The PDK used here is ASAP7 with modified .lib files: the timing, capacitance and power values were changed, while the .lef, .gds and wire RC files are unchanged. All results below are for the modified .lib, and differ from what the original PDK gives.

===== config.mk =====
export PLATFORM = asap7
export DESIGN_NAME = alu_seq_unit
export DESIGN_NICKNAME = d
export VERILOG_FILES = /design/src/rtl/alu_pkg.sv /design/src/rtl/alu_comb_core.sv /design/src/rtl/alu_seq_unit.sv
export SDC_FILE = /design/constraint.sdc
export NUM_CORES = 1
export LEC_CHECK = 0
export ABC_AREA = 1
export BUFFER_PORTS_ARGS = -buffer_cell BUFx4_ASAP7_75t_R
export CAP_MARGIN = 10
export CORE_ASPECT_RATIO = 1.5
export CORE_MARGIN = 1.5
export CORE_UTILIZATION = 59
export CORNER = WC
export CTS_CLUSTER_DIAMETER = 20
export DETAILED_ROUTE_END_ITERATION = 8
export PLACE_DENSITY = 0.8
export SETUP_SLACK_MARGIN = 10.0
export SYNTH_ARGS = -nofsm -noshare
export SYNTH_HDL_FRONTEND = slang
export SYNTH_HIERARCHICAL = 1
export SYNTH_MINIMUM_KEEP_SIZE = 0
export SYNTH_SLANG_ARGS = --single-unit
export WC_NLDM_LIB_FILES = /design/modified/asap7sc7p5t_AO_RVT_SS_nldm_211120.lib /design/modified/asap7sc7p5t_INVBUF_RVT_SS_nldm_220122.lib /design/modified/asap7sc7p5t_OA_RVT_SS_nldm_211120.lib /design/modified/asap7sc7p5t_SIMPLE_RVT_SS_nldm_211120.lib /design/modified/asap7sc7p5t_SEQ_RVT_SS_nldm_220123.lib

===== constraint.sdc =====
# times in ps, capacitances in fF
create_clock -name clk -period 1005 [get_ports clk]
set_input_delay 201 -clock clk [delete_from_list [all_inputs] [get_ports clk]]
set_output_delay 201 -clock clk [all_outputs]
set_load 1 [all_outputs]

===== src/rtl/alu_pkg.sv =====
// alu_pkg: shared ALU operation codes, width defaults and sequencer state type
package alu_pkg;
   localparam int DATA_W_DEF  = 32;
   localparam int SHAMT_W_DEF = 5;
   typedef enum logic [3:0] {
      OP_AND  = 4'b0000,
      OP_OR   = 4'b0001,
      OP_ADD  = 4'b0010,
      OP_SLL  = 4'b0011,
      OP_SRA  = 4'b0100,
      OP_SRL  = 4'b0101,
      OP_SUB  = 4'b0110,
      OP_XOR  = 4'b0111,
      OP_SLT  = 4'b1000,
      OP_SLTU = 4'b1001,
      OP_SGE  = 4'b1010,
      OP_SGEU = 4'b1011
   } alu_op_e;
   typedef enum logic [1:0] {
      IDLE  = 2'd0,
      SHIFT = 2'd1,
      DONE  = 2'd2
   } state_e;
endpackage


===== src/rtl/alu_comb_core.sv =====
// alu_comb_core: single-cycle logic, arithmetic and compare operations
module alu_comb_core
   import alu_pkg::*;
#(
   parameter int DATA_W = DATA_W_DEF
) (
   input  alu_op_e           op,
   input  logic [DATA_W-1:0] a,
   input  logic [DATA_W-1:0] b,
   output logic [DATA_W-1:0] y
);
   // non-shift result; shift and undefined codes yield zero, compares are zero-extended
   always_comb begin
      y = '0;
      case (op)
         OP_AND:  y = a & b;
         OP_OR:   y = a | b;
         OP_ADD:  y = a + b;
         OP_SUB:  y = a - b;
         OP_XOR:  y = a ^ b;
         OP_SLT:  y[0] = $signed(a) < $signed(b);
         OP_SLTU: y[0] = a < b;
         OP_SGE:  y[0] = $signed(a) >= $signed(b);
         OP_SGEU: y[0] = a >= b;
         default: y = '0;
      endcase
   end
endmodule


===== src/rtl/alu_seq_unit.sv =====
// alu_seq_unit: handshaked ALU with a bit-serial shifter and registered result
module alu_seq_unit
   import alu_pkg::*;
#(
   parameter int DATA_W  = DATA_W_DEF,
   parameter int SHAMT_W = SHAMT_W_DEF
) (
   input  logic              clk,
   input  logic              reset,
   input  logic              in_valid,
   output logic              in_ready,
   input  logic [3:0]        operation,
   input  logic [DATA_W-1:0] src_a,
   input  logic [DATA_W-1:0] src_b,
   output logic              out_valid,
   input  logic              out_ready,
   output logic [DATA_W-1:0] result,
   output logic              zero
);
   state_e              state, state_nx;
   alu_op_e             op_in, op_q;
   logic [SHAMT_W-1:0]  shamt, cnt;
   logic [DATA_W-1:0]   core_y, shifted;
   logic                accept, in_shift;

   assign op_in     = alu_op_e'(operation);
   assign shamt     = src_b[SHAMT_W-1:0];
   assign in_shift  = op_in inside {OP_SLL, OP_SRA, OP_SRL};
   assign in_ready  = state == IDLE && !reset;
   assign out_valid = state == DONE;
   assign accept    = in_valid && in_ready;
   // the result register doubles as the shift accumulator; its MSB is the original sign for SRA
   assign shifted   = op_q == OP_SLL ? {result[DATA_W-2:0], 1'b0}
                    : {op_q == OP_SRA && result[DATA_W-1], result[DATA_W-1:1]};

   alu_comb_core #(.DATA_W(DATA_W)) u_core (
      .op (op_in),
      .a  (src_a),
      .b  (src_b),
      .y  (core_y)
   );

   // state register
   always_ff @(posedge clk)
      state <= reset ? IDLE : state_nx;

   // next state: zero-length shifts skip SHIFT, DONE waits for the consumer
   always_comb
      state_nx = state == IDLE  ? (accept ? (in_shift && shamt != '0 ? SHIFT : DONE) : IDLE)
               : state == SHIFT ? (cnt == SHAMT_W'(1) ? DONE : SHIFT)
               : (out_ready ? IDLE : DONE);

   // datapath: capture on accept, shift one bit per SHIFT cycle, hold otherwise
   always_ff @(posedge clk) begin
      if (reset) begin
         result <= '0;
         zero   <= 1'b0;
         cnt    <= '0;
         op_q   <= OP_AND;
      end else if (accept) begin
         op_q   <= op_in;
         cnt    <= shamt;
         result <= in_shift ? src_a : core_y;
         zero   <= in_shift ? src_a == '0 : core_y == '0;
      end else if (state == SHIFT) begin
         result <= shifted;
         zero   <= shifted == '0;
         cnt    <= cnt - SHAMT_W'(1);
      end
   end
endmodule


===== asap7_excerpts/config.mk =====
# Some lines of asap7/config.mk
# The design's config.mk overrides what is set with ?=.
export DONT_USE_CELLS          = *x1p*_ASAP7* *xp*_ASAP7*
export DONT_USE_CELLS          += SDF* ICG*
export IO_PLACER_H             ?= M4
export IO_PLACER_V             ?= M5
export MIN_ROUTING_LAYER       ?= M2
export MIN_CLK_ROUTING_LAYER   ?= M4
export MAX_ROUTING_LAYER       ?= M7

===== asap7_excerpts/tech.lef =====
# Some lines of asap7/lef/asap7_tech_1x_201209.lef
LAYER M2
  TYPE ROUTING ;
  DIRECTION HORIZONTAL ;
  WIDTH 0.018 ;
  PITCH 0.045 0.036 ;
END M2
LAYER M3
  TYPE ROUTING ;
  DIRECTION VERTICAL ;
  PITCH 0.036 ;
  WIDTH 0.018 ;
END M3
LAYER M4
  TYPE ROUTING ;
  DIRECTION HORIZONTAL ;
  PITCH 0.048 ;
  WIDTH 0.024 ;
END M4
LAYER M5
  TYPE ROUTING ;
  DIRECTION VERTICAL ;
  PITCH 0.048 ;
  WIDTH 0.024 ;
END M5
LAYER M6
  TYPE ROUTING ;
  DIRECTION HORIZONTAL ;
  PITCH 0.064 ;
  WIDTH 0.032 ;
END M6
LAYER M7
  TYPE ROUTING ;
  DIRECTION VERTICAL ;
  PITCH 0.064 ;
  WIDTH 0.032 ;
  TYPE ROUTING ;
  DIRECTION VERTICAL ;
END M7
# Some lines of asap7/lef/asap7sc7p5t_28_R_1x_220121a.lef
SITE asap7sc7p5t
  CLASS CORE ;
  SIZE 0.054 BY 0.270 ;
END asap7sc7p5t

===== asap7_excerpts/setRC.tcl =====
# Some lines of asap7/setRC.tcl
# Resistance in kohm and capacitance in fF, per um of wire. Final timing uses extracted values instead.
set_layer_rc -layer M2 -resistance 4.62311E-02 -capacitance 1.84542E-01
set_layer_rc -layer M3 -resistance 3.63251E-02 -capacitance 1.53955E-01
set_layer_rc -layer M4 -resistance 2.03083E-02 -capacitance 1.89434E-01
set_layer_rc -layer M5 -resistance 1.93005E-02 -capacitance 1.71593E-01
set_layer_rc -layer M6 -resistance 1.18619E-02 -capacitance 1.76146E-01
set_layer_rc -layer M7 -resistance 1.25311E-02 -capacitance 1.47030E-01
set_wire_rc -signal -resistance 3.23151E-02 -capacitance 1.73323E-01
set_wire_rc -clock -resistance 5.13971E-02 -capacitance 1.44549E-01

===== asap7_excerpts/modified/cells.lib =====
/* modified .lib (not the original values) */
/* An excerpt, not the whole library; the values are the modified ones that the flow read. It holds,
   for a selection of cell families, the type with the most total area after synthesis of the first
   run. Some cells of the worst setup path after synthesis of the first run are included. Delay
   tables are given for some arcs of that path, cut to the rows and columns near its slews and
   loads. Of an arc's conditions, only those that set its delay on the path are kept. The other
   tables are samples, cut to their first index points. All files have the units and conditions of
   the first. Other cells, attributes and tables are omitted. */
/* /design/modified/asap7sc7p5t_AO_RVT_SS_nldm_211120.lib (modified) */
library (asap7sc7p5t_AO_RVT_SS_nldm_211120) {
  delay_model : table_lookup;
  capacitive_load_unit (1,ff);
  leakage_power_unit : "1pW";
  time_unit : "1ps";
  voltage_unit : "1V";
  nom_voltage : 0.63;
  lu_table_template (delay_template_7x7_x1) {
    variable_1 : input_net_transition;
    variable_2 : total_output_net_capacitance;
  }
  power_lut_template (power_template_7x7_x1) {
    variable_1 : input_transition_time;
    variable_2 : total_output_net_capacitance;
  }
  cell (AO21x2_ASAP7_75t_R) {
    area : 0.10206;
    pin (Y) {
      direction : output;
      function : "(A1 * A2) + (B)";
      timing () {
        related_pin : "B";
        timing_sense : positive_unate;
        timing_type : combinational;
        when : "(!A1 * A2)";
        cell_fall (delay_template_7x7_x1) {
          index_1 ("10, 20, 40");
          index_2 ("1.44, 2.88");
          values ( \
            "34.5716, 39.2033", \
            "36.6199, 41.2586", \
            "40.9257, 45.5458" \
          );
        }
      }
    }
    pin (A1) {
      direction : input;
      capacitance : 0.525252;
    }
    pin (A2) {
      direction : input;
      capacitance : 0.54028;
    }
    pin (B) {
      direction : input;
      capacitance : 0.540894;
    }
  }
  cell (AOI21x1_ASAP7_75t_R) {
    area : 0.11664;
    leakage_power () {
      value : 2640.8;
    }
    pin (Y) {
      direction : output;
      function : "(!A1 * !B) + (!A2 * !B)";
      internal_power () {
        related_pin : "B";
        when : "(!A1 * !A2)";
        rise_power (power_template_7x7_x1) {
          index_1 ("5, 10");
          index_2 ("0.36, 0.72, 1.44");
          values ( \
            "0.148482, 0.150301, 0.152069", \
            "0.145924, 0.146888, 0.14939" \
          );
        }
      }
    }
    pin (A1) {
      direction : input;
      capacitance : 1.05004;
    }
    pin (A2) {
      direction : input;
      capacitance : 0.903059;
    }
    pin (B) {
      direction : input;
      capacitance : 1.08768;
    }
  }
}
/* /design/modified/asap7sc7p5t_INVBUF_RVT_SS_nldm_220122.lib (modified) */
library (asap7sc7p5t_INVBUF_RVT_SS_nldm_211120) {
  lu_table_template (delay_template_7x7_x1) {
    variable_1 : input_net_transition;
    variable_2 : total_output_net_capacitance;
  }
  cell (BUFx2_ASAP7_75t_R) {
    area : 0.0729;
    leakage_power () {
      value : 1885.9;
    }
    pin (Y) {
      direction : output;
      function : "A";
      timing () {
        related_pin : "A";
        timing_sense : positive_unate;
        timing_type : combinational;
        cell_rise (delay_template_7x7_x1) {
          index_1 ("5, 10");
          index_2 ("2.88, 5.76");
          values ( \
            "23.7638, 31.4923", \
            "25.3005, 32.9494" \
          );
        }
      }
    }
    pin (A) {
      direction : input;
      capacitance : 0.390005;
    }
  }
  cell (INVx1_ASAP7_75t_R) {
    area : 0.04374;
    leakage_power () {
      value : 975.878;
    }
    pin (Y) {
      direction : output;
      function : "!A";
      timing () {
        related_pin : "A";
        timing_sense : negative_unate;
        timing_type : combinational;
        cell_rise (delay_template_7x7_x1) {
          index_1 ("10, 20");
          index_2 ("0.72, 1.44");
          values ( \
            "10.652, 14.9468", \
            "13.8411, 18.2262" \
          );
        }
      }
    }
    pin (A) {
      direction : input;
      capacitance : 0.584554;
    }
  }
}
/* /design/modified/asap7sc7p5t_OA_RVT_SS_nldm_211120.lib (modified) */
library (asap7sc7p5t_OA_RVT_SS_nldm_211120) {
  lu_table_template (delay_template_7x7_x1) {
    variable_1 : input_net_transition;
    variable_2 : total_output_net_capacitance;
  }
  cell (OAI21x1_ASAP7_75t_R) {
    area : 0.11664;
    leakage_power () {
      value : 1947.39;
    }
    pin (Y) {
      direction : output;
      function : "(!A1 * !A2) + (!B)";
      timing () {
        related_pin : "A1";
        timing_sense : negative_unate;
        timing_type : combinational;
        cell_rise (delay_template_7x7_x1) {
          index_1 ("20, 40, 80");
          index_2 ("1.44, 2.88");
          values ( \
            "20.8241, 28.8152", \
            "26.1694, 34.0744", \
            "33.5624, 44.2396" \
          );
        }
      }
    }
    pin (A1) {
      direction : input;
      capacitance : 1.0488;
    }
    pin (A2) {
      direction : input;
      capacitance : 0.891854;
    }
    pin (B) {
      direction : input;
      capacitance : 1.19091;
    }
  }
}
/* /design/modified/asap7sc7p5t_SIMPLE_RVT_SS_nldm_211120.lib (modified) */
library (asap7sc7p5t_SIMPLE_RVT_SS_nldm_211120) {
  lu_table_template (delay_template_7x7_x1) {
    variable_1 : input_net_transition;
    variable_2 : total_output_net_capacitance;
  }
  power_lut_template (power_template_7x7_x1) {
    variable_1 : input_transition_time;
    variable_2 : total_output_net_capacitance;
  }
  cell (AND2x2_ASAP7_75t_R) {
    area : 0.08748;
    leakage_power () {
      value : 3794.21;
    }
    pin (Y) {
      direction : output;
      function : "(A * B)";
      timing () {
        related_pin : "A";
        timing_sense : positive_unate;
        timing_type : combinational;
        cell_rise (delay_template_7x7_x1) {
          index_1 ("5, 10, 20");
          index_2 ("1.44, 2.88, 5.76");
          values ( \
            "19.8321, 23.8087, 30.8126", \
            "20.8315, 24.8061, 31.8149", \
            "22.6675, 26.6297, 33.6363" \
          );
        }
      }
    }
    pin (A) {
      direction : input;
      capacitance : 0.366947;
    }
    pin (B) {
      direction : input;
      capacitance : 0.402118;
    }
  }
  cell (FAx1_ASAP7_75t_R) {
    area : 0.20412;
    pin (CON) {
      direction : output;
      function : "(!A * !B) + (!A * !CI) + (!B * !CI)";
      timing () {
        related_pin : "A";
        timing_sense : negative_unate;
        timing_type : combinational;
        when : "(B * !CI)";
        cell_rise (delay_template_7x7_x1) {
          index_1 ("10, 20");
          index_2 ("1.44, 2.88, 5.76");
          values ( \
            "31.6261, 46.2081, 75.2478", \
            "34.018, 48.5864, 77.6639" \
          );
        }
      }
    }
    pin (SN) {
      direction : output;
      function : "(A * B * !CI) + (A * !B * CI) + (!A * B * CI) + (!A * !B * !CI)";
    }
    pin (A) {
      direction : input;
      capacitance : 1.41239;
    }
    pin (B) {
      direction : input;
      capacitance : 1.54541;
    }
    pin (CI) {
      direction : input;
      capacitance : 1.17272;
    }
  }
  cell (MAJx2_ASAP7_75t_R) {
    area : 0.13122;
    leakage_power () {
      value : 3820.72;
    }
    pin (Y) {
      direction : output;
      function : "(A * B) + (A * C) + (B * C)";
    }
    pin (A) {
      direction : input;
      capacitance : 0.466939;
    }
    pin (B) {
      direction : input;
      capacitance : 0.878833;
    }
    pin (C) {
      direction : input;
      capacitance : 0.741402;
    }
  }
  cell (NAND2x1_ASAP7_75t_R) {
    area : 0.08748;
    leakage_power () {
      value : 1040.3;
    }
    pin (Y) {
      direction : output;
      function : "(!A) + (!B)";
      timing () {
        related_pin : "B";
        timing_sense : negative_unate;
        timing_type : combinational;
        cell_rise (delay_template_7x7_x1) {
          index_1 ("10, 20, 40");
          index_2 ("0.72, 1.44, 2.88");
          values ( \
            "10.4708, 14.185, 21.2722", \
            "13.161, 16.7398, 23.9002", \
            "17.3291, 22.0408, 29.4169" \
          );
        }
      }
      internal_power () {
        related_pin : "B";
        rise_power (power_template_7x7_x1) {
          index_1 ("5, 10");
          index_2 ("0.72, 1.44");
          values ( \
            "0.201284, 0.20758", \
            "0.193018, 0.200901" \
          );
        }
      }
    }
    pin (A) {
      direction : input;
      capacitance : 0.739919;
    }
    pin (B) {
      direction : input;
      capacitance : 0.739555;
    }
  }
  cell (NOR2x1_ASAP7_75t_R) {
    area : 0.08748;
    leakage_power () {
      value : 1501.31;
    }
    pin (Y) {
      direction : output;
      function : "(!A * !B)";
      timing () {
        related_pin : "B";
        timing_sense : negative_unate;
        timing_type : combinational;
        cell_rise (delay_template_7x7_x1) {
          index_1 ("10, 20, 40");
          index_2 ("0.72, 1.44");
          values ( \
            "9.85179, 13.3314", \
            "12.0551, 15.5104", \
            "14.96, 19.6092" \
          );
        }
      }
      internal_power () {
        related_pin : "B";
        rise_power (power_template_7x7_x1) {
          index_1 ("5, 10, 20");
          index_2 ("0.72, 1.44");
          values ( \
            "0.14325, 0.145335", \
            "0.13941, 0.14191", \
            "0.136311, 0.138346" \
          );
        }
      }
    }
    pin (A) {
      direction : input;
      capacitance : 0.770968;
    }
    pin (B) {
      direction : input;
      capacitance : 0.783636;
    }
  }
  cell (OR3x1_ASAP7_75t_R) {
    area : 0.08748;
    leakage_power () {
      value : 1177.71;
    }
    pin (Y) {
      direction : output;
      function : "(A) + (B) + (C)";
      timing () {
        related_pin : "A";
        timing_sense : positive_unate;
        timing_type : combinational;
        cell_rise (delay_template_7x7_x1) {
          index_1 ("5, 10, 20");
          index_2 ("0.72, 1.44");
          values ( \
            "15.4006, 19.3022", \
            "16.7968, 20.7175", \
            "19.5811, 23.481" \
          );
        }
      }
    }
    pin (A) {
      direction : input;
      capacitance : 0.571146;
    }
    pin (B) {
      direction : input;
      capacitance : 0.531339;
    }
    pin (C) {
      direction : input;
      capacitance : 0.531881;
    }
  }
  cell (XOR2x2_ASAP7_75t_R) {
    area : 0.16038;
    leakage_power () {
      value : 4311.9;
    }
    pin (Y) {
      direction : output;
      function : "(A * !B) + (!A * B)";
      timing () {
        related_pin : "A";
        timing_sense : positive_unate;
        timing_type : combinational;
        when : "!B";
        cell_fall (delay_template_7x7_x1) {
          index_1 ("20, 40");
          index_2 ("1.44, 2.88");
          values ( \
            "32.5271, 36.6489", \
            "37.3045, 41.3792" \
          );
        }
      }
    }
    pin (A) {
      direction : input;
      capacitance : 0.754057;
    }
    pin (B) {
      direction : input;
      capacitance : 0.802029;
    }
  }
}
/* /design/modified/asap7sc7p5t_SEQ_RVT_SS_nldm_220123.lib (modified) */
library (asap7sc7p5t_SEQ_RVT_SS_nldm_220123) {
  lu_table_template (delay_template_7x7) {
    variable_1 : input_net_transition;
    variable_2 : total_output_net_capacitance;
  }
  cell (DFFHQNx1_ASAP7_75t_R) {
    area : 0.2916;
    leakage_power () {
      value : 3526.03;
    }
    pin (QN) {
      direction : output;
      function : "IQN";
      timing () {
        related_pin : "CLK";
        timing_sense : non_unate;
        timing_type : rising_edge;
        cell_rise (delay_template_7x7) {
          index_1 ("5, 10");
          index_2 ("0.72, 1.44, 2.88");
          values ( \
            "87.4947, 97.1991, 113.089", \
            "89.7896, 99.4874, 115.385" \
          );
        }
      }
    }
    pin (CLK) {
      direction : input;
      capacitance : 0.527033;
    }
    pin (D) {
      direction : input;
      capacitance : 0.619177;
    }
    ff (IQN,IQNN) {
      clocked_on : "CLK";
      next_state : "!D";
    }
  }
}

Results with the modified .lib:
==> Word level (Yosys, flattened, before mapping) <==
Cells that the tools add are included.
{ "word_totals": {"register_bits": 44, "latchBits": 0, "ram_bits": 0, "mem_bits_ro": 0, "in_bits": 72, "elab_cells": 61, "n_memories": 0} }
{ "classes": {"add_sub_neg": 3, "n_mul": 0, "div_mod_pow": 0, "n_lt_le_gt_ge": 4, "n_eq_ne": 16, "n_shift": 0, "n_mux": 17, "bitwise_logic": 3, "reduce_logical": 13} }
{ "op_table": {"columns": ["operator", "count"], "rows": [
  ["$pmux W31 S5", 1],
  ["$mux W32", 4],
  ["$logic_not A32 Y1", 3],
  ["$ge A32 B32 Y1", 2],
  ["$lt A32 B32 Y1", 2],
  ["$add A32 B32 Y32", 1],
  ["$and A32 B32 Y32", 1],
  ["$or A32 B32 Y32", 1],
  ["$sub A32 B32 Y32", 1],
  ["$xor A32 B32 Y32", 1],
  ["$eq A4 B3 Y1 const B", 5],
  ["$eq A4 B4 Y1 const B", 4],
  ["$eq A4 B2 Y1 const B", 3],
  ["$mux W2", 6],
  ["$mux W5", 2],
  ["$pmux W1 S9", 1],
  ["$eq A5 B1 Y1 const B", 1],
  ["$reduce_bool A5 Y1", 1],
  ["$sub A5 B1 Y5 const B", 1],
  ["$eq A4 B1 Y1 const B", 1],
  ["$logic_and A1 B1 Y1", 4],
  ["$logic_not A4 Y1", 1],
  ["$mux W1", 3],
  ["$reduce_bool A3 Y1", 1],
  ["other kinds (5)", 5]
]} }

==> Longest topological paths before layout <==
Gate-level depths: netlist of the first run.
{ "depth": {"ltp_word": 6, "ltp_mapped": 24, "mapped_depth_nobuf": 23} }

==> Hierarchy <==
Netlist of the first run, hierarchy kept.
{ "by_module_without_submodules": {"columns": ["mod", "instances", "cells_per_inst", "area_each_um2", "seq_area_each_um2"], "rows": [
  ["alu_comb_core", 1, 993, 97.161, 0.000],
  ["alu_seq_unit", 1, 523, 58.787, 12.830]
]} }

==> Worst setup path after synthesis of the first run <==
OpenSTA, ideal clock, no wires.
{ "synth_path": {"kind": "input to register", "from": "input port src_a[1]", "to": "register zero", "setup_ps": 38.1, "t_arrival_ps": 590.9, "required_time_ps": 966.9, "setup_slack_ps": 376.1, "stages": 20, "n_path_buf": 1, "path_cell_list": "BUFx2 > INVx2 > FAx1 > INVx1 > OAI21x1 > NAND2x1 > NAND2x1 > AOI21x1 > XOR2x2 > AO21x1 > AO21x2 > INVx1 > NAND3x1 > NOR2x1 > NAND2x1 > NOR2x1 > NAND2x1 > NAND2x1 > AOI21x1 > AOI21x1"} }
{ "synth_between": {"elab_chain_cells": 5, "elab_cells_between_ends": 15, "cone_classes": "add/sub: 2; order compare: 4; mux: 4; bitwise: 3; reduce/logical: 2"} }
{ "synth_lines": {"columns": ["item", "line", "text"], "rows": [
  ["from (decl)", "alu_seq_unit.sv:13", "input logic [DATA_W-1:0] src_a,"],
  ["$sub A32 B32 Y32 or $add A32 B32 Y32 (tied branches)", "alu_comb_core.sv:19, alu_comb_core.sv:18", null],
  ["$pmux W31 S5 *", "alu_comb_core.sv:15", "case (op)"],
  ["named net core_y[12]", "alu_seq_unit.sv:23", "logic [DATA_W-1:0] core_y, shifted;"],
  ["$logic_not A32 Y1 *", "alu_seq_unit.sv:64", "zero <= in_shift ? src_a == '0 : core_y == '0;"],
  ["$mux W1 *", "alu_seq_unit.sv:64", null],
  ["$mux W1 *", "alu_seq_unit.sv:60", "end else if (accept) begin"],
  ["to (signal assigned)", "alu_seq_unit.sv:57", "zero <= 1'b0;"],
  ["to (signal assigned)", "alu_seq_unit.sv:64", null],
  ["to (signal assigned)", "alu_seq_unit.sv:67", "zero <= shifted == '0;"],
  ["to (decl)", "alu_seq_unit.sv:18", "output logic zero"]
]} }
Mark *: on every way through the listed nets, which the timed path passes. The rest lies on a longest branch.
A chain may end at the register's enable or synchronous reset.

==> Final worst setup path of the first run <==
{ "layout_path": {"from": "input port operation[1]", "to": "register zero"} }
{ "layout_between": {"elab_chain_cells": 5, "elab_cells_between_ends": 18, "cone_classes": "eq/ne: 11; mux: 4; reduce/logical: 3"} }
{ "layout_lines": {"columns": ["item", "line", "text"], "rows": [
  ["from (decl)", "alu_seq_unit.sv:12", "input logic [3:0] operation,"],
  ["$eq A4 B3 Y1, or another cell as far along", "alu_comb_core.sv:15", null],
  ["$pmux W31 S5 *", "alu_comb_core.sv:15", null],
  ["named net core_y[11]", "alu_seq_unit.sv:23", null],
  ["$logic_not A32 Y1 *", "alu_seq_unit.sv:64", null],
  ["$mux W1 *", "alu_seq_unit.sv:64", null],
  ["$mux W1 *", "alu_seq_unit.sv:60", null]
]} }
Marked as above.

==> Cells and area after synthesis of the first run, for the excerpt's cell types <==
{ "synth_cell_usage": {"columns": ["lib_cell", "count", "area_um2"], "rows": [
  ["NAND2x1", 255, 22.307],
  ["NOR2x1", 156, 13.647],
  ["AOI21x1", 111, 12.947],
  ["OAI21x1", 111, 12.947],
  ["DFFHQNx1", 44, 12.830],
  ["INVx1", 219, 9.579],
  ["AND2x2", 77, 6.736],
  ["XOR2x2", 42, 6.736],
  ["BUFx2", 30, 2.187],
  ["OR3x1", 14, 1.225],
  ["MAJx2", 7, 0.919],
  ["FAx1", 2, 0.408],
  ["AO21x2", 1, 0.102],
  ["other types (32)", 447, 53.377],
  ["total", 1516, 155.948]
]} }

==> Slew, load and delay along the worst setup path after synthesis of the first run <==
OpenSTA, ideal clock, no wires.
{ "synth_launch": {"kind": "input to register", "input_arrival_ps": 201.0} }
{ "synth_arcs": {"columns": ["lib_cell", "arc", "edges", "in_slew_ps", "fanout", "output_load_fF", "arc_delay_ps", "out_arrival_ps"], "rows": [
  ["BUFx2", "A -> Y", "rise -> rise", 0.0, 5, 4.11, 25.6, 226.6],
  ["INVx2", "A -> Y", "rise -> fall", 27.9, 2, 2.19, 15.4, 241.9],
  ["FAx1", "A -> CON", "fall -> rise", 15.8, 3, 2.32, 42.0, 283.9],
  ["INVx1", "A -> Y", "rise -> fall", 76.4, 1, 1.04, 24.7, 308.6],
  ["OAI21x1", "A1 -> Y", "fall -> rise", 26.1, 3, 1.98, 25.5, 334.0],
  ["NAND2x1", "B -> Y", "rise -> fall", 36.0, 1, 0.74, 12.7, 346.8],
  ["NAND2x1", "B -> Y", "fall -> rise", 13.7, 3, 2.56, 20.7, 367.5],
  ["AOI21x1", "A2 -> Y", "rise -> fall", 35.1, 3, 2.65, 23.7, 391.2],
  ["XOR2x2", "A -> Y", "fall -> fall", 30.5, 1, 0.52, 32.4, 423.6],
  ["AO21x1", "A1 -> Y", "fall -> fall", 10.5, 1, 0.54, 26.1, 449.7],
  ["AO21x2", "B -> Y", "fall -> fall", 11.8, 1, 0.58, 32.2, 481.9],
  ["INVx1", "A -> Y", "fall -> rise", 12.0, 2, 1.42, 15.5, 497.4],
  ["NAND3x1", "C -> Y", "rise -> fall", 22.2, 1, 0.78, 12.9, 510.3],
  ["NOR2x1", "B -> Y", "fall -> rise", 12.5, 1, 0.74, 10.5, 520.8],
  ["NAND2x1", "A -> Y", "rise -> fall", 13.4, 1, 0.78, 9.9, 530.7],
  ["NOR2x1", "B -> Y", "fall -> rise", 10.4, 1, 0.74, 10.0, 540.8],
  ["NAND2x1", "B -> Y", "rise -> fall", 13.1, 1, 0.71, 8.7, 549.4],
  ["NAND2x1", "A -> Y", "fall -> rise", 9.9, 1, 0.90, 13.5, 562.9],
  ["AOI21x1", "A2 -> Y", "rise -> fall", 17.5, 1, 1.05, 13.5, 576.5],
  ["AOI21x1", "A1 -> Y", "fall -> rise", 16.6, 1, 0.62, 14.4, 590.9]
]} }
{ "synth_path_end": {"t_arrival_ps": 590.9, "required_time_ps": 966.9, "setup_slack_ps": 376.1} }

Results with the modified .lib:
==> results of run 1 <==
critical path, stage by stage:
cell	delay [ps]
BUFx4	34
INVx1	20
AND3x1	115
INVx1	103
AO21x1	45
OA21x2	23
OA21x2	23
NAND2x1	13
AO21x1	27
NOR2x1	17
NAND3x1	14
NOR2x1	12
NAND2x1	17
NOR2x1	12
NAND2x1	11
NAND2x1	12
AOI21x1	17
AOI21x1	19
final timing paths:
| check | startpoint | endpoint | cells past startpoint |
|---|---|---|---|
| setup / recovery | operation[1] | zero | 18 |
| hold / removal | op_q[2] | op_q[2] | 2 |
| setup reg to reg | op_q[0] | zero | 10 |
| hold reg to reg | op_q[2] | op_q[2] | 2 |
sequential cells by signal, indices dropped and copies added, names as in the netlist:
signal / cells
cnt: 5
op_q: 4
result: 32
state: 2
zero: 1
per-stage QoR:
step / hold WS [ps] / utilization (%) / instance area (sq um) / setup slack (ps) / instances
5_1_grt: 120 / 63.7 / 166 / 305 / 1719
2_1_floorplan: 110 / - / 156 / 376 / 1516
3_5_place_dp: 116 / 63.4 / 165 / 257 / 1711
4_1_cts: 115 / 63.7 / 166 / 331 / 1719
6_report: 115 / 63.7 / 166 / 323 / 1719
3_3_place_gp: 114 / 63.4 / 165 / 266 / 1711
cells by family (layout without fill, tap and decap cells):
family	after synthesis	count (layout)	synth area share, %
AO/OA/AOI/OAI	462	462	32.8
flip-flops	44	44	8.23
buffers and inverters	293	350	10.7
XOR/XNOR	62	62	6.42
AND/OR/NAND/NOR	646	646	41.0
adder cells (fa/ha/maj)	9	9	0.851
layout make-up:
| cell class | instances | area [sq um] |
|---|---|---|
| Fill cell | 1554 | 94.7 |
| Clock buffer | 5 | 0.510 |
| Clock inverter | 3 | 0.262 |
| Multi-Input combinational cell | 1179 | 126 |
| Tap cell | 146 | 4.26 |
| Inverter | 232 | 10.5 |
| Sequential cell | 44 | 12.8 |
| Timing Repair Buffer | 110 | 11.4 |
report_power, final:
part | internal, mW | switching, mW | total (mW)
registers | 0.0404 | 0.00313 | 0.0437
logic | 0.0665 | 0.0820 | 0.151
clock network | 0.00844 | 0.0165 | 0.0249
per-layer routing:
metal | global-route usage, % | wire length [microns] | vias to the layer above
M7 | 0 | 0 | -
M6 | 0 | 0 | 0
M5 | 2.79 | 116 | 0
M4 | 1.60 | 364 | 104
M3 | 27.6 | 2050 | 825
M2 | 26.4 | 1310 | 6893
M1 | - | - | 5038
cell usage in the layout (no fill, tap or decap), types with 3 or more instances in the layout:
master	netlist	layout
AND2x2	77	77
AND3x1	29	29
AO21x1	107	107
AO221x1	23	23
AO22x1	6	6
AOI21x1	111	111
AOI221x1	4	4
AOI22x1	3	3
BUFx4	0	111
BUFx6f	12	4
DFFHQNx1	44	44
INVx1	219	219
INVx2	9	9
INVx3	2	3
MAJx2	7	7
NAND2x1	255	255
NAND2x2	20	20
NAND3x1	71	71
NOR2x1	156	156
NOR2x2	3	3
NOR3x1	6	6
OA211x2	6	6
OA21x2	80	80
OAI21x1	111	111
OAI22x1	6	6
OR2x2	8	8
OR3x1	14	14
XNOR2x2	15	15
XOR2x1	4	4
XOR2x2	42	42
synth_stat cells (2+ instances only):
cell type | count | area [sq um]
AO21x1 | 107 | 9.36
NOR2x2 | 3 | 0.437
AOI22x1 | 3 | 0.437
OAI22x1 | 6 | 0.875
INVx1 | 219 | 9.58
DFFHQNx1 | 44 | 12.8
INVx2 | 9 | 0.525
AND4x1 | 2 | 0.204
XNOR2x2 | 15 | 2.41
OR2x2 | 8 | 0.700
NAND2x2 | 20 | 2.92
AO22x1 | 6 | 0.787
NAND3x2 | 2 | 0.583
BUFx12f | 3 | 0.787
OAI21x1 | 111 | 12.9
NAND2x1 | 255 | 22.3
XOR2x2 | 42 | 6.74
BUFx4f | 5 | 0.583
OA211x2 | 6 | 0.700
BUFx6f | 12 | 1.75
OR3x1 | 14 | 1.22
AND2x2 | 77 | 6.74
BUFx3 | 11 | 0.962
XOR2x1 | 4 | 0.700
AO32x1 | 2 | 0.233
INVx3 | 2 | 0.146
OA21x2 | 80 | 8.16
FAx1 | 2 | 0.408
AO221x1 | 23 | 3.35
AND3x1 | 29 | 2.54
MAJx2 | 7 | 0.919
NOR2x1 | 156 | 13.6
AOI211x1 | 2 | 0.350
BUFx2 | 30 | 2.19
NAND3x1 | 71 | 11.4
AOI21x1 | 111 | 12.9
NOR3x1 | 6 | 0.962
AOI221x1 | 4 | 0.816
==> reports/metrics.csv, run 1 <==
stage,metric,value,unit
yosys,Post-Syn Area,156,sq um
routing,vias,12900,
final_layout,share of post-route cells with drive strength above 1,24.9,%
final_layout,ant diodes,0,
clock_tree,Clock Pin Slew Worst Setup and Hold Paths,37,ps
critical_path,critical path peak fanout,25,
clock_tree,# Post-CTS Setup Buffers,0,
outcome,status,completed,
sta,minimum clock period,682,ps
critical_path,CP startpoint kind,input port,
clock_tree,CTS Root Buffer Type,BUFx4,
sta,TNS Setup,0,ps
yosys,Syn Inst Count,1516,
yosys,sequential-to-total area share from yosys stat,8.23,%
sta,final setup violation count,0,
routing,first-pass iteration count of the detailed router,6,
clock_tree,post-cts sizing count,0,
critical_path,Crit Path Category,in -> reg,
place,DP HPWL,3230,microns
routing,Iteration-0 DRC Markers,209,
clock_tree,CTS tree,built,
power,PD cells,1320,mW/mm^2
floorplan,core area,261,sq um
floorplan,num rows,73,
critical_path,critical path arrival,743,ps
grt,first-pass GRT wire length,5990,microns
yosys,Post-synth top flop,DFFHQNx1,
clock_tree,CTS Buf Count,5,
sta,Slew @ Worst Pin,234,ps
floorplan,Die Footprint,373,sq um
place,Port-buffer cells,106,
floorplan,Die H,22.9,microns
sta,unrepaired setup endpoints after global routing,no,
clock_tree,worst-skew pair later-pin latency,70,ps
yosys,ys async rst share,0,%
floorplan,chip width,16.3,microns
clock_tree,depth of the CTS H-tree,2,
floorplan,Ports,107,
place,GP Congestion,0.618,
routing,drc violations,0,
sta,relative slew slack,27.0,%
critical_path,worst path required time,1066,ps
sta,Final Cycle Share,67.8,%
power,Worst VDD drop,0.550,mV
grt,number of global-route vias before repair,11900,
grt,pin count of the biggest net entering global routing,62,
sta,Slew Limit Fails,0,
worst_hold_path,Hold Path Class,reg -> reg,
critical_path,"setup slack, reg-to-reg",512,ps
yosys,"Distinct cells, synth",45,
clock_tree,clock buffer depth,2,
sta,Final Hold Vio Count,0,
yosys,"Avg Cell Area, Syn",0.103,sq um
yosys,yosys warns,33,
critical_path,CP endpoint kind,register,
sta,Fin Clk Skew,6.49,ps
clock_tree,CTS sink cnt,44,
grt,global router's overall resource usage,12.2,%
final_layout,nets@finish,1646,
yosys,Synth Register Bits,44,
routing,Routed WL,3840,microns
power,Total Power,0.219,mW
clock_tree,Post-CTS Hold Buffers,0,
yosys,Syn Nets,1590,
run,Max Cap Viol,0,
floorplan,starting density of the core,59.8,%
grt,Overflow after GRT,0,
sta,FMAX,1.47,GHz
routing,Final ANT Viol Nets,0,
power,static leakage,2200,nW
routing,vias per cell,7.48,
routing,DR WL/cell,2.23,microns
final_layout,Area Overhead vs Synth,6.52,%
No activity file was read; power rests on OpenSTA's default activity.
==> inputs of run 2 (changes only) <==
clock period = 670 ps   (was 1005 ps; I/O delays follow)
Results with the modified .lib:
==> run 2 against run 1 <==
Against the previous run:
- sequential share of layout area fell by 0.061 points
- critical path depth rose by 3
- combinational power rose by 50%
- flip-flop and latch count did not move
- register-to-register slack got worse by 320 ps
- count of clock-buffer cells in the layout did not move
- first-iteration DRC count rose by 37%
- largest power group unchanged
- wire length rose by 2.2%
- critical path type unchanged
==> reports/metrics.csv, run 2 (synthesized netlist as in run 1, its figures left out) <==
stage,metric,value,unit,change
outcome,status,completed,,
clock_tree,CTS sink cnt,44,,unchanged
floorplan,Die H,22.9,microns,unchanged
critical_path,R2R Path Start,op_q[0],,
critical_path,critical path peak fanout,4,,-84%
final_layout,nets@finish,1655,,+0.55%
worst_hold_path,Hold Path Class,in -> reg,,
critical_path,"setup slack, reg-to-reg",188,ps,-324 ps
power,Psw,0.153,mW,+50%
clock_tree,clock buffer depth,2,,unchanged
critical_path,Worst Setup SP,src_b[0],,
floorplan,Ports,107,,unchanged
place,Port-buffer cells,106,,unchanged
final_layout,"commonest non-fill, non-tap cells in the layout","NAND2x1 (255), INVx1 (219), NOR2x1 (156)",,
critical_path,R2R Path End,zero,,
clock_tree,# Post-CTS Setup Buffers,0,,unchanged
critical_path,R2R depth,10,,unchanged
run,Max Cap Viol,0,,unchanged
floorplan,core area,261,sq um,unchanged
critical_path,CP max stage delay,46,ps,-69 ps
routing,Final ANT Viol Nets,0,,unchanged
power,Internal Power,0.174,mW,+51%
critical_path,CP startpoint kind,input port,,
power,Clk network pwr share,11.2,%,-0.2 points
routing,DR WL/cell,2.27,microns,+1.6%
final_layout,Area Overhead vs Synth,7.36,%,
power,Worst VDD drop,0.718,mV,+30%
place,GP Congestion,0.630,,+1.9%
floorplan,Die Footprint,373,sq um,unchanged
sta,unrepaired setup endpoints after global routing,no,,
power,Logic pwr share,68.8,%,about the same
sta,relative slew slack,35.6,%,+8.6 points
place,DP HPWL,3330,microns,+3.0%
critical_path,Crit Path Category,in -> reg,,
clock_tree,CTS tree,built,,
floorplan,num rows,73,,unchanged
worst_hold_path,hold path start,out_ready,,
grt,pin count of the biggest net entering global routing,43,,-31%
sta,Final Cycle Share,80.6,%,
clock_tree,CTS Root Buffer Type,BUFx4,,
sta,Fin Clk Skew,4.56,ps,-1.93 ps
power,static leakage,2250,nW,+1.9%
clock_tree,worst-skew pair later-pin latency,68,ps,about the same
critical_path,CP endpoint kind,register,,
critical_path,worst path required time,711,ps,-355 ps
sta,Slew @ Worst Pin,206,ps,-27.4 ps
critical_path,critical path arrival,581,ps,-162 ps
worst_hold_path,Hold Path Stages,3,,+1
power,sw frac,46.5,%,+0.13 points
grt,number of global-route vias before repair,12000,,+1.1%
routing,Routed WL,3920,microns,+2.2%
clock_tree,depth of the CTS H-tree,2,,unchanged
floorplan,chip width,16.3,microns,unchanged
power,PD cells,1960,mW/mm^2,+49%
power,Total Power,0.329,mW,+50%
final_layout,max FFs per register,32,,unchanged
final_layout,top flop regs,"result: 32 flops, cnt: 5 flops, op_q: 4 flops",,
final_layout,Biggest register,result,,
clock_tree,Post-CTS Hold Buffers,0,,unchanged
clock_tree,Clock Pin Slew Worst Setup and Hold Paths,36,ps,about the same
routing,vias,12900,,+0.35%
routing,first-pass iteration count of the detailed router,4,,-2
floorplan,starting density of the core,59.8,%,unchanged
routing,Iteration-0 DRC Markers,286,,+37%
routing,vias per cell,7.47,,-0.17%
sta,Slew Limit Fails,0,,unchanged
final_layout,"commonest non-fill, non-tap cell in the layout",NAND2x1,,
critical_path,critical path's most frequent cell,NAND2x1,,
sta,final setup violation count,0,,unchanged
power,sequential group share of total power,19.9,%,about the same
worst_hold_path,Hold EP,state[1],,
final_layout,ant diodes,0,,unchanged
sta,FMAX,1.85,GHz,
grt,first-pass GRT wire length,6020,microns,+0.47%
critical_path,CP Cell Sequence,"BUFx4, INVx1, NOR2x1, FAx1, INVx1, OAI21x1, NAND2x1, NAND2x1, AOI21x1, XOR2x2, AO21x1, AO21x2, INVx1, NAND3x1, NOR2x1, NAND2x1, NOR2x1, NAND2x1, NAND2x1, AOI21x1, AOI21x1",,
clock_tree,CTS Buf Count,5,,unchanged
sta,Final Hold Vio Count,0,,unchanged
sta,TNS Setup,0,ps,unchanged
grt,global router's overall resource usage,12.4,%,+0.19 points
sta,minimum clock period,540,ps,
critical_path,slowest CP cell,FAx1,,
clock_tree,post-cts sizing count,0,,unchanged
routing,drc violations,0,,unchanged
grt,Overflow after GRT,0,,unchanged
final_layout,share of post-route cells with drive strength above 1,25.3,%,+0.43 points
==> run 2: changes by cell type in the layout (fill, tap and decap cells not counted) <==
| cell | change |
|---|---|
| BUFx6f | +9 |
| INVx2 | +1 |
| INVx3 | -1 |
| INVx4 | -1 |
| INVx5 | +1 |
==> run 2: final cells by class <==
cell class	instances	area (sq um)
sequential	44	12.8
fill	1576	93.3
timing repair buffer	119	12.7
multi-input combinational	1179	126
clock buffer	5	0.510
tap	146	4.26
clock inverter	3	0.262
inverter	232	10.5
==> run 2: layer usage <==
layer	GRT usage [%]	wire, microns	part of all wire (%)	vias up
M4	1.69	362	9.2	104
M5	3.03	125	3.2	3
M2	25.7	1290	33	6942
M7	0	0	0	-
M1	-	-	-	5056
M3	28.8	2140	55	798
M6	0	0	0	2
==> run 2: power groups by stage <==
stage	Sequential [mW]	Clock, mW	Combinational [mW]
after floorplan	0.0669	0	0.188
after global placement	0.0676	0	0.222
after detailed placement	0.0677	0	0.224
after CTS	0.0655	0.0369	0.225
after global routing	0.0659	0.0384	0.235
final	0.0655	0.0370	0.226
==> run 2: worst max-delay path by stage <==
stage / endpoint / depth (start not counted)
finish: zero / 21
global route: zero / 21
CTS: zero / 21
detailed placement: zero / 21
global placement: zero / 21
floorplan: zero / 20
==> run 2: stage by stage <==
| stage | instances | setup WS, ps | utilization [%] | hold WS, ps | cell area [sq um] |
|---|---|---|---|---|---|
| 6_report | 1728 | 130 | 64.2 | 91.7 | 167 |
| 5_1_grt | 1728 | 112 | 64.2 | 89.0 | 167 |
| 4_1_cts | 1728 | 130 | 64.2 | 91.7 | 167 |
| 3_5_place_dp | 1720 | 50.9 | 63.9 | 114 | 167 |
| 3_3_place_gp | 1720 | 63.7 | 63.9 | 114 | 167 |
| 2_1_floorplan | 1516 | 108 | - | 110 | 156 |
==> run 2: critical path, delay by kind of cell <==
family                   cells  cell delay [ps]
AO/OA/AOI/OAI                6              145
buffers and inverters        4               90
adder cells (fa/ha/maj)      1               46
AND/OR/NAND/NOR              9              130
XOR/XNOR                     1               34
==> inputs of run 3 (changes only) <==
CORE_UTILIZATION = 56   (was 59)
PLACE_DENSITY = 0.79   (was 0.8)
clock period = 460 ps   (was 670 ps; I/O delays follow)
Results with the modified .lib:
==> run 3 against run 2 <==
Against the previous run:
- the flow now finishes with violations (negative setup slack)
- first-iteration DRC count fell by 13%
- total power rose by 82%
- hold slack got worse by 39 ps
- wire length rose by 23%
- critical path depth fell by 1
- design area rose by 27%
- global-route usage rose by 1.2 points
- die area rose by 4.5%
- clock skew rose by 0.29 ps
- critical endpoint unchanged
- core utilization rose by 13 points
- flip-flop and latch count did not move
- combinational power rose by 100%
==> reports/metrics.csv, run 3 (synthesized netlist as in run 1, its figures left out) <==
stage,metric,value,unit,change
outcome,status,"complete, but fails checks",,
outcome,failing checks,negative setup slack,,
place,Port-buffer cells,106,,unchanged
floorplan,starting density of the core,56.6,%,-3.2 points
floorplan,Ports,107,,unchanged
sta,FMAX,2.14,GHz,
power,static leakage,3330,nW,+48%
place,DP HPWL,3830,microns,+15%
sta,final setup violation count,1,,+1
sta,unrepaired setup endpoints after global routing,yes,,
clock_tree,CTS Buf Count,5,,unchanged
sta,TNS Setup,-7.86,ps,-7.86 ps
power,Total Power,0.597,mW,+82%
critical_path,CP endpoint kind,register,,
routing,DRT M2 WL,1500,microns,+16%
grt,number of global-route vias before repair,13900,,+16%
place,Place WS,-94.3,ps,-145 ps
final_layout,"commonest non-fill, non-tap cell in the layout",BUFx6f,,
critical_path,critical path peak fanout,6,,+2
routing,first-pass iteration count of the detailed router,4,,unchanged
routing,drc violations,0,,unchanged
routing,M3 wire len,2610,microns,+22%
critical_path,worst path required time,500,ps,-211 ps
sta,hold_ws,52.5,ps,-39.2 ps
grt,pin count of the biggest net entering global routing,34,,-21%
routing,DR WL/cell,2.39,microns,+5.4%
routing,vias,14900,,+15%
final_layout,nets@finish,1935,,+17%
floorplan,core area,276,sq um,+5.7%
sta,Final Hold Vio Count,0,,unchanged
power,PD cells,2800,mW/mm^2,+43%
final_layout,ant diodes,0,,unchanged
final_layout,top flop regs,"result: 32 flops, cnt: 5 flops, op_q: 4 flops",,
place,GP Congestion,0.638,,+1.4%
sta,minimum clock period,468,ps,
final_layout,share of post-route cells with drive strength above 1,40.7,%,+15 points
grt,Overflow after GRT,0,,unchanged
sta,Final WS setup,-7.86,ps,-138 ps
grt,global router's overall resource usage,13.6,%,+1.2 points
routing,vias per cell,7.38,,-1.1%
sta,Slew @ Worst Pin,118,ps,-87.8 ps
final_layout,Biggest register,result,,
floorplan,chip width,16.6,microns,+2.2%
final_layout,"commonest non-fill, non-tap cells in the layout","BUFx6f (295), NAND2x1 (228), INVx1 (188), NOR2x1 (141)",,
floorplan,Die H,23.4,microns,+2.3%
clock_tree,worst-skew pair later-pin latency,67,ps,about the same
grt,first-pass GRT wire length,6960,microns,+16%
floorplan,Die Footprint,390,sq um,+4.5%
final_layout,max FFs per register,32,,unchanged
critical_path,Crit Path Category,in -> reg,,
place,DP Area,204,sq um,+22%
clock_tree,CTS sink cnt,44,,unchanged
power,Worst VDD drop,1.45,mV,+100%
floorplan,num rows,75,,+2.7%
sta,relative slew slack,63.0,%,+27 points
sta,Fin Clk Skew,4.85,ps,+0.294 ps
final_layout,post-route cell area,213,sq um,+27%
sta,Final Cycle Share,102,%,
worst_hold_path,Hold Path Class,in -> reg,,
clock_tree,Clock Pin Slew Worst Setup and Hold Paths,35,ps,-2 ps
sta,Slew Limit Fails,0,,unchanged
critical_path,critical path arrival,508,ps,-73 ps
clock_tree,CTS Root Buffer Type,BUFx4,,
routing,M4 wire len,458,microns,+27%
clock_tree,depth of the CTS H-tree,2,,unchanged
run,Max Cap Viol,0,,unchanged
clock_tree,clock buffer depth,2,,unchanged
routing,Final ANT Viol Nets,0,,unchanged
routing,Routed WL,4820,microns,+23%
routing,Iteration-0 DRC Markers,250,,-13%
final_layout,Area Overhead vs Synth,36.7,%,
critical_path,CP startpoint kind,input port,,
clock_tree,CTS tree,built,,
==> run 3: cell count changes in the layout (fill, tap and decap cells not counted), moves of 26 or more <==
| cell | previous run | this run |
|---|---|---|
| NAND2x2 | 20 | 47 |
| NAND2x1 | 255 | 228 |
| INVx1 | 219 | 188 |
| BUFx4f | 0 | 26 |
| BUFx6f | 13 | 295 |
| BUFx4 | 111 | 79 |
==> run 3: cell type report <==
class / instances / area (sq um)
inverters: 232 / 11.1
clock buffers: 5 / 0.510
fillers: 1143 / 62.4
repair buffers: 399 / 54.6
flip-flops and latches: 44 / 12.8
clock inverters: 3 / 0.204
well taps: 150 / 4.37
multi-input cells: 1179 / 129
==> run 3: what timing repair did <==
action | in CTS | in global routing
pin swaps | 82 | 96
endpoints found under the setup margin | 1 | 1
hold buffers | 0 | 0
gates resized for setup | 58 | 71
setup buffers | 14 | 14
==> run 3: metal layers <==
layer  vias to the layer above  part of all wire (%)  global-route usage [%]
M6                           0                     0                       0
M3                        1151                    54                    31.7
M1                        5614                     -                       -
M4                         184                   9.5                    1.94
M2                        7906                    31                    27.4
M7                           -                     0                       0
M5                           0                   5.1                    4.14
==> run 3: through the flow <==
step,utilization [%],cells
after detailed placement,73.9,1976
after global placement,73.9,1976
after global routing,77.3,2012
after floorplan,-,1516
final,77.3,2012
after CTS,75.7,1998
==> run 3: worst paths after layout <==
check | start | to | slack (ps) | cells past startpoint
setup / recovery | src_b[3] | zero | -8 | 20
hold / removal | out_ready | state[1] | 52 | 3
setup reg to reg | op_q[0] | zero | 69 | 11
hold reg to reg | result[0] | result[0] | 119 | 3
==> run 3: worst max-delay path: stages <==
cell	delay [ps]
BUFx4f	20
XOR2x2	53
INVx2	17
NAND2x1	15
OAI21x1	24
NAND2x2	17
NAND2x2	15
AOI21x1	33
XOR2x2	36
AO21x1	29
AO21x2	37
INVx2	13
NAND3x1	10
NOR2x1	16
NAND2x1	12
NOR2x1	11
NAND2x1	10
NAND2x1	13
AOI21x1	15
AOI21x1	16
==> run 3: where the power goes <==
group / switching, mW / internal, mW
clock: 0.0336 / 0.0174
combinational: 0.213 / 0.235
sequential: 0.00700 / 0.0884
total: 0.253 / 0.341
